`src/rtl/piece_fall_controller_pkg.sv`:
```
// Shared types and defaults for the falling-piece sequencer.
// Optional feature macro: LOCK_RESET_LIMIT_EN (caps lock-timer resets per piece).
package piece_fall_controller_pkg;

    // Life-cycle phase of the active piece; values are visible on the HUD port.
    typedef enum logic [2:0] {
        FS_IDLE      = 3'd0,
        FS_SPAWN     = 3'd1,
        FS_FALLING   = 3'd2,
        FS_HARD_DROP = 3'd3,
        FS_GROUNDED  = 3'd4,
        FS_LOCKING   = 3'd5,
        FS_GAME_OVER = 3'd6
    } fall_state_t;

    // 0.5 s at 50 MHz.
    localparam int LOCK_DELAY_DEFAULT      = 25_000_000;
    localparam int MAX_LOCK_RESETS_DEFAULT = 15;

endpackage

```
`src/rtl/piece_fall_controller_counter.sv`:
```
// Generic loadable up/down counter used as the lock-delay timer.
module piece_fall_controller_counter #(
    parameter int WIDTH = 32
) (
    input  logic             clk,
    input  logic             rst_l,
    input  logic             en,
    input  logic             load,
    input  logic             up,
    input  logic [WIDTH-1:0] d,
    output logic [WIDTH-1:0] q
);

    // Load has priority over counting; reset clears the count.
    always_ff @(posedge clk) begin
        if (!rst_l) begin
            q <= '0;
        end else if (load) begin
            q <= d;
        end else if (en) begin
            q <= up ? q + 1'b1 : q - 1'b1;
        end
    end

endmodule

```
`src/rtl/piece_fall_controller.sv`:
```
// Falling-piece sequencer: spawn, gravity/soft/hard drop, lock delay, lock, respawn.
// Optional feature macro: LOCK_RESET_LIMIT_EN. When defined, successful moves may
// restart the lock timer at most MAX_LOCK_RESETS times per piece; otherwise every
// move in GROUNDED restarts it.
//
// Handshakes: spawn_req and lock_req are level requests (valid). They stay high
// until the matching ack (ready) is sampled high at a clock edge; the request then
// drops on that same edge. Acks seen while no request is outstanding are ignored.
module piece_fall_controller
    import piece_fall_controller_pkg::*;
#(
    parameter int LOCK_DELAY_CYCLES = LOCK_DELAY_DEFAULT,
    parameter int MAX_LOCK_RESETS   = MAX_LOCK_RESETS_DEFAULT,
    parameter int CNT_WIDTH         = 32
) (
    input  logic       clk,
    input  logic       rst_l,
    input  logic       game_active,
    input  logic       auto_drop,
    input  logic       soft_drop,
    input  logic       hard_drop,
    input  logic       player_move,
    input  logic       drop_blocked,
    input  logic       spawn_ack,
    input  logic       spawn_blocked,
    input  logic       lock_ack,
    output logic       drop_down,
    output logic       spawn_req,
    output logic       lock_req,
    output logic       gravity_restart,
    output logic       game_over,
    output logic [2:0] fall_state
);

    localparam logic [2:0] ST_IDLE      = FS_IDLE;
    localparam logic [2:0] ST_SPAWN     = FS_SPAWN;
    localparam logic [2:0] ST_FALLING   = FS_FALLING;
    localparam logic [2:0] ST_HARD_DROP = FS_HARD_DROP;
    localparam logic [2:0] ST_GROUNDED  = FS_GROUNDED;
    localparam logic [2:0] ST_LOCKING   = FS_LOCKING;
    localparam logic [2:0] ST_GAME_OVER = FS_GAME_OVER;

    localparam logic [CNT_WIDTH-1:0] TIMER_LAST = CNT_WIDTH'(LOCK_DELAY_CYCLES - 1);

    logic [2:0]           state_q;
    logic [2:0]           state_d;
    logic [CNT_WIDTH-1:0] timer_q;
    logic                 timer_load;
    logic                 timer_expired;
    logic                 drop_cmd;
    logic                 spawn_ok;
    logic                 move_reset;
    logic                 can_reset;

    assign timer_expired = (timer_q == TIMER_LAST);

`ifdef LOCK_RESET_LIMIT_EN
    localparam int RC_W = $clog2(MAX_LOCK_RESETS + 1);
    logic [RC_W-1:0] reset_cnt_q;

    assign can_reset = (reset_cnt_q < RC_W'(MAX_LOCK_RESETS));

    // Per-piece count of timer restarts; cleared on each spawn, saturates at the cap.
    always_ff @(posedge clk) begin
        if (!rst_l) begin
            reset_cnt_q <= '0;
        end else if (spawn_ok) begin
            reset_cnt_q <= '0;
        end else if (move_reset) begin
            reset_cnt_q <= reset_cnt_q + 1'b1;
        end
    end
`else
    // Unlimited restarts; the comparison is constant-true and only keeps the
    // parameter referenced in this build.
    assign can_reset = (MAX_LOCK_RESETS >= 0);
`endif

    // Next-state and one-shot decisions; event priority follows each state's list.
    always_comb begin
        state_d    = state_q;
        drop_cmd   = 1'b0;
        spawn_ok   = 1'b0;
        move_reset = 1'b0;
        if (!game_active) begin
            state_d = ST_IDLE;
        end else begin
            case (state_q)
                ST_IDLE: state_d = ST_SPAWN;
                ST_SPAWN: begin
                    if (spawn_ack) begin
                        if (spawn_blocked) begin
                            state_d = ST_GAME_OVER;
                        end else begin
                            state_d  = ST_FALLING;
                            spawn_ok = 1'b1;
                        end
                    end
                end
                ST_FALLING: begin
                    if (hard_drop) begin
                        state_d = ST_HARD_DROP;
                    end else if (drop_blocked) begin
                        state_d = ST_GROUNDED;
                    end else if (auto_drop || soft_drop) begin
                        drop_cmd = 1'b1;
                    end
                end
                ST_HARD_DROP: begin
                    if (drop_blocked) begin
                        state_d = ST_LOCKING;
                    end else begin
                        drop_cmd = 1'b1;
                    end
                end
                ST_GROUNDED: begin
                    if (hard_drop) begin
                        state_d = ST_LOCKING;
                    end else if (!drop_blocked) begin
                        state_d = ST_FALLING;
                    end else if (timer_expired) begin
                        state_d = ST_LOCKING;
                    end else if (player_move && can_reset) begin
                        move_reset = 1'b1;
                    end
                end
                ST_LOCKING: begin
                    if (lock_ack) begin
                        state_d = ST_SPAWN;
                    end
                end
                ST_GAME_OVER: state_d = ST_GAME_OVER;
                default:      state_d = ST_IDLE;
            endcase
        end
    end

    // Timer clears whenever the piece is not staying grounded, or on a move reset,
    // so it never counts past the expiry value.
    assign timer_load = (state_q != ST_GROUNDED) || (state_d != ST_GROUNDED) || move_reset;

    piece_fall_controller_counter #(
        .WIDTH (CNT_WIDTH)
    ) u_lock_timer (
        .clk   (clk),
        .rst_l (rst_l),
        .en    (state_q == ST_GROUNDED),
        .load  (timer_load),
        .up    (1'b1),
        .d     ('0),
        .q     (timer_q)
    );

    // State register and registered outputs, all derived from this cycle's decision.
    always_ff @(posedge clk) begin
        if (!rst_l) begin
            state_q         <= ST_IDLE;
            drop_down       <= 1'b0;
            spawn_req       <= 1'b0;
            lock_req        <= 1'b0;
            gravity_restart <= 1'b0;
            game_over       <= 1'b0;
        end else begin
            state_q         <= state_d;
            drop_down       <= drop_cmd;
            spawn_req       <= (state_d == ST_SPAWN);
            lock_req        <= (state_d == ST_LOCKING);
            gravity_restart <= spawn_ok;
            game_over       <= (state_d == ST_GAME_OVER);
        end
    end

    assign fall_state = state_q;

endmodule

```
`config.mk`:
```
export PLATFORM = ihp-sg13g2
export DESIGN_NAME = piece_fall_controller
export DESIGN_NICKNAME = d
export VERILOG_FILES = /design/src/rtl/piece_fall_controller_pkg.sv /design/src/rtl/piece_fall_controller_counter.sv /design/src/rtl/piece_fall_controller.sv
export SDC_FILE = /design/constraint.sdc
export NUM_CORES = 1
export LEC_CHECK = 0
export ABC_AREA = 1
export BUFFER_PORTS_ARGS = -buffer_cell sg13g2_buf_2
export CAP_MARGIN = 30
export CORE_MARGIN = 20
export CORE_UTILIZATION = 50
export DETAILED_ROUTE_END_ITERATION = 10
export PLACE_DENSITY = 0.71
export SYNTH_ARGS = -nofsm -noshare
export SYNTH_HDL_FRONTEND = slang
export SYNTH_SLANG_ARGS = --single-unit
```
`constraint.sdc`:
```
create_clock -name clk -period 4.27 [get_ports clk]
set_input_delay 0.427 -clock clk [delete_from_list [all_inputs] [get_ports clk]]
set_output_delay 0.427 -clock clk [all_outputs]
set_load 0.01 [all_outputs]
```
==> flow_summary.yaml, run 1 <==
run_status:
  status: "finished clean"
synth:
  synth_top_cell_area_share: 0.528
  netlist_top_cells_area: "dfrbpq_1, nor2_1, nor3_1"
  ys_ff_latch: 40
  synth_top_flop_cell: "dfrbpq_1"
  synth_xor_area_frac: 0
  synth_simple_gate_area_frac: 0.375
  yosysSeqAreaShare: 0.528
  synth_comb_area_leader: "simple AND/OR/NAND/NOR gates"
  synth_common_cells: "nor2_1, dfrbpq_1, inv_1"
  synth_top_cell_by_area: "dfrbpq_1"
  synth_warnings: 1
  avgSynthCellArea_um2: 14.7
  syn-cell-area_um2: 3710
  yosysMostFrequentCell: "nor2_1"
  synth_compound_area_frac: 0.0298
  synth_cell_type_count: 24
  syn_inst: 252
  synth_mux_area_frac: 0
setup_path:
  worstPathRequired_ps: 4350
  timing.rr.start: "fall_state[2]"
  critPathCaptureType: "register"
  critPathSlowestCell: "dfrbpq_1"
  crit_path_max_incr_delay_ps: 270
  crit_chain: "nand2_2, nor2_2, inv_1, nor4_1, nand4_1, o21ai_1, nand2_1, nor2_2, inv_2, buf_1, buf_1, nor3_1"
  worstRegToRegCells: 12
  r2r-end: "u_lock_timer.q[11]"
  path_buf_inv: 4
  cp_top_family: "simple AND/OR/NAND/NOR gates"
  crit_type: "register to register"
  timing.reg2reg.setup_slack_ps: 2440
  start_kind: "register"
  worst-path-max-fanout: 8
  crit_arrival_ps: 1910
grt:
  grt_use_total: 0.0507
  grt_pass1_wl_um: 9170
  antenna_found_initial: 0
  grt_overflow: 0
  grt_max_degree: 9
  grt_pass1_vias: 1691
power_and_ir_drop:
  sequentialPowerShare: 0.747
  p_per_area_nw_per_um2: 159
  p_clk_frac: 0.228
  power.internal_uw: 591
  p_sw_frac: 0.133
  p_sw_uw: 90.5
  cellLeakagePower_uw: 0.191
  peakVddDrop_mv: 1.39
  p_comb_frac: 0.024
route:
  wl_per_cell_um: 17.2
  vias: 1660
  drc: 0
  via_per_inst: 5.20
  drt_wl_total_um: 5470
  wl_metal2_um: 3070
  route.metal4.wl_um: 108
  drt_iter0_markers: 60
  postRouteAntennaNets: 0
  wl_metal3_um: 2290
  drt_first_pass_iters: 4
timing:
  fin_hold_ws_ps: 274
  slew_headroom: 0.911
  clock_skew_ps: 6.67
  final-setup-viol-count: 0
  rsz0062_at_grt: "no"
  worst_pin_slew_ps: 224
  period_minus_slack_ps: 1830
  hold_viol_final: 0
  setup_tns_ps: 0
  drv_fanout: 0
  fmax_mhz: 547
  period_share: 0.428
  maxSlewViolCount: 0
floorplanning:
  start_util: 0.519
  dieArea_um2: 15900
  fp-row-count: 22
  die_x_um: 126
  taps: 0
  die_h_um: 126
  core_area_um2: 7150
  pin_count: 19
hold_path:
  hold_start: "u_lock_timer.q[0]"
  hold_class: "register to register"
  hold-path-cell-count: 1
  holdPathEnd: "u_lock_timer.q[0]"
clock_network:
  h-tree-depth: 3
  clock_latency_ps: 220
  cts_resized: 0
  clk_pin_slew_worst_paths_ps: 40
  cts_setup_buffers: 0
  cts_hold_buffers: 0
  cts.sinks: 40
  cts_tree: "built"
  max-clock-path-buffers: 2
  cts-root-buf: "buf_4"
  cts_made_buffers: 9
cells_and_area:
  drive_above_1_share: 0.150
  syn2layout_area_growth_pct: 15.7
  antennaDiodeCount: 0
  final_nets: 332
place:
  gp_congestion: 0.468
  port-buffer-count: 18
  dp_hpwl_um: 4380
flow_run:
  maxCapViolCount: 0
[worst max path at each step]
stage	start	endpoint	slack, ps	depth (start not counted)
after floorplan	fall_state[2]	u_lock_timer.q[31]	2760	11
after global placement	spawn_ack	u_lock_timer.q[11]	2400	12
after detailed placement	spawn_ack	u_lock_timer.q[11]	2350	12
after CTS	fall_state[2]	u_lock_timer.q[11]	2430	12
after global routing	fall_state[2]	u_lock_timer.q[11]	2210	12
final	fall_state[2]	u_lock_timer.q[11]	2440	12
[power groups by stage]
stage	clock (uW)	sequential, uW	combinational [uW]
global placement	0	515	16.2
CTS	161	509	16.2
detailed placement	0	515	16.1
global route	175	508	19.2
finish	156	509	16.7
floorplan	0	515	9.36
[state kept, by name, summed over array words and instances, names as in the netlist]
signal	cells
fall_state	3
game_over	1
lock_req	1
u_lock_timer.q	32
spawn_req	1
drop_down	1
gravity_restart	1
[cells in the final DEF (no fill, tap or decap), types with 7 or more instances in the layout]
cell      netlist  final
nor2_1         45     45
nand2_1        29     29
buf_2           0     18
a21oi_1         8      8
nor3_1         30     30
buf_4           0      9
tiehi           1     40
inv_1          37     37
dfrbpq_1       40     40
nor2b_1         7      7
nand3_1        12     12
[final cells by class]
type                       instances  area, um2
fill                             391       2850
sequential                        40       1960
multi-input combinational        169       1500
tie                               40        290
inverter                          40        227
timing repair buffer              21        185
clock buffer                       9        131
[metrics by stage]
step	worst slack, ps	cell area [um2]	total power (uW)	instances	util
floorplan	2760	3990	525	291	-
global placement	2400	4160	531	310	0.583
detailed placement	2350	4160	531	310	0.583
CTS	2430	4290	686	319	0.601
global route	2210	4290	703	319	0.601
finish	2440	4290	681	319	0.601
[metal layers]
layer,global-route usage,part of all wire
Metal2,0.133,0.56
Metal5,0,0
Metal4,0,0.020
Metal3,0.0775,0.42
[cells by family after synthesis]
kind of cell | count (synthesis)
buffers and inverters | 42
DFF | 40
and+or+nand+nor | 157
AOI/OAI and AO/OA | 12
other | 1
[worst register-to-register path, stage delays in order (launching register included)]
cell and delay (ps):
dfrbpq_1 270, nand2_2 110, nor2_2 130, inv_1 70
nor4_1 110, nand4_1 170, o21ai_1 70, nand2_1 80
nor2_2 140, inv_2 100, buf_1 160, buf_1 160
nor3_1 110
Note: power is estimated with default switching activity, not from simulation.
==> inputs of run 2 (changes only) <==
==> constraint.sdc (replaced) <==
create_clock -name clk -period 1.75 [get_ports clk]
set_input_delay 0.175 -clock clk [delete_from_list [all_inputs] [get_ports clk]]
set_output_delay 0.175 -clock clk [all_outputs]
set_load 0.01 [all_outputs]
==> run 2 against run 1 <==
Cell area increased by 4.9%. Clock power grew 140%. Maximum frequency increased by 7.9%. Critical endpoint is now u_lock_timer.q[21].
==> flow_summary.yaml, run 2 (synthesis results as in run 1) <==
run_status:
  status: "finished clean"
power_and_ir_drop:
  sequentialPowerShare: 0.744
  power.internal_uw: 1440
  p_sw_frac: 0.135
  peakVddDrop_mv: 2.89
  p_sw_uw: 225
  p_comb_frac: 0.027
  p_total_uw: 1670
  p_clk_frac: 0.229
  cellLeakagePower_uw: 0.178
  p_per_area_nw_per_um2: 370
hold_path:
  hold-path-cell-count: 2
  hold_start: "spawn_blocked"
  holdPathEnd: "gravity_restart"
  hold_class: "primary input to register"
cells_and_area:
  fillers: 391
  layout_commonest_cell: "nor2_1"
  syn2layout_area_growth_pct: 21.5
  largest-register: "u_lock_timer.q"
  final_cells: 344
  final_nets: 357
  drive_above_1_share: 0.163
  largest_reg_flops: 32
  antennaDiodeCount: 0
  final_cell_mix: "nor2_1, tiehi, dfrbpq_1"
setup_path:
  timing.rr.start: "fall_state[0]"
  critPathCaptureType: "register"
  worstPathRequired_ps: 1860
  crit_arrival_ps: 1800
  crit_type: "register to register"
  start_kind: "register"
  worstRegToRegCells: 12
  timing.reg2reg.setup_slack_ps: 60
  r2r-end: "u_lock_timer.q[21]"
  worst-path-max-fanout: 5
timing:
  period_minus_slack_ps: 1690
  maxSlewViolCount: 0
  hold_viol_final: 0
  worst_pin_slew_ps: 181
  fmax_mhz: 591
  drv_fanout: 0
  clock_skew_ps: 3.32
  rsz0062_at_grt: "yes"
  setup_tns_ps: 0
  final-setup-viol-count: 0
  slew_headroom: 0.928
  period_share: 0.968
route:
  wl_metal3_um: 2420
  drc: 0
  drt_first_pass_iters: 4
  postRouteAntennaNets: 0
  wl_per_cell_um: 16.9
  via_per_inst: 5.03
  drt_wl_total_um: 5820
  wl_metal2_um: 3340
  route.metal4.wl_um: 57
  vias: 1730
  drt_iter0_markers: 62
clock_network:
  h-tree-depth: 3
  cts-root-buf: "buf_4"
  cts_made_buffers: 9
  clk_pin_slew_worst_paths_ps: 40
  cts_tree: "built"
  clock_latency_ps: 220
  cts.sinks: 40
  max-clock-path-buffers: 2
floorplanning:
  die_x_um: 126
  start_util: 0.519
  taps: 0
  core_area_um2: 7150
  fp-row-count: 22
  pin_count: 19
  dieArea_um2: 15900
  die_h_um: 126
grt:
  grt_max_degree: 9
  grt_pass1_vias: 1765
  grt_pass1_wl_um: 9650
  grt_use_total: 0.0529
  grt_overflow: 0
  antenna_found_initial: 0
place:
  dp_cells: 318
  dp_hpwl_um: 4440
  gp_congestion: 0.467
  port-buffer-count: 18
flow_run:
  maxCapViolCount: 0
run 2: cell count changes in the layout (fill, tap and decap cells not counted), sizes merged:
cell and delta:
buf +25
run 2: worst max path at each step:
stage | start | to | slack [ps] | depth (start not counted)
CTS | fall_state[0] | u_lock_timer.q[20] | 20 | 11
floorplan | fall_state[2] | u_lock_timer.q[31] | 240 | 11
detailed placement | fall_state[0] | u_lock_timer.q[20] | 40 | 11
global placement | fall_state[0] | u_lock_timer.q[20] | 50 | 11
global route | fall_state[0] | u_lock_timer.q[21] | -50 | 12
finish | fall_state[0] | u_lock_timer.q[21] | 60 | 12
run 2: through the flow:
step,hold WS [ps],area (um2),util,worst slack (ps)
6_report,74.7,4510,0.631,56.6
3_5_place_dp,263,4240,0.593,37.4
3_3_place_gp,258,4240,0.593,46.7
4_1_cts,63.8,4370,0.611,18.6
2_1_floorplan,234,3990,-,237
5_1_grt,54.8,4510,0.631,-53.3
run 2: area by class of cell:
cell class                 instances  area [um2]  share of cell area
clock buffer                       9         131              0.0290
timing repair buffer              46         385              0.0853
sequential                        40        1960               0.435
multi-input combinational        169        1510               0.336
tie                               40         290              0.0644
inverter                          40         227              0.0503
run 2: routing by layer:
layer,track usage,part of all wire
Metal5,0,0
Metal2,0.141,0.57
Metal4,0,0.0098
Metal3,0.0790,0.42
run 2: critical path, cell delays in order (launching register included):
cell and delay (ps):
dfrbpq_2 210, inv_4 30, nand2_2 60, nor3_2 140
nand4_1 200, nor3_2 150, nand4_1 130, buf_2 110
nor3_2 160, nand2_2 90, nor2b_2 100, nand3_1 90
nor2b_1 80
run 2: repair_timing:
item	4_1_cts	5_1_grt
hold buffers	0	0
gates resized for setup	0	4
setup buffers	0	17
endpoints found under the setup margin	0	8
run 2: power groups by stage:
stage / Combinational, uW / Clock (uW) / Sequential [uW]
6_report: 44.8 / 382 / 1240
5_1_grt: 51.1 / 428 / 1240
4_1_cts: 40.7 / 393 / 1240
3_5_place_dp: 40.6 / 0 / 1260
3_3_place_gp: 41.1 / 0 / 1260
2_1_floorplan: 22.8 / 0 / 1260
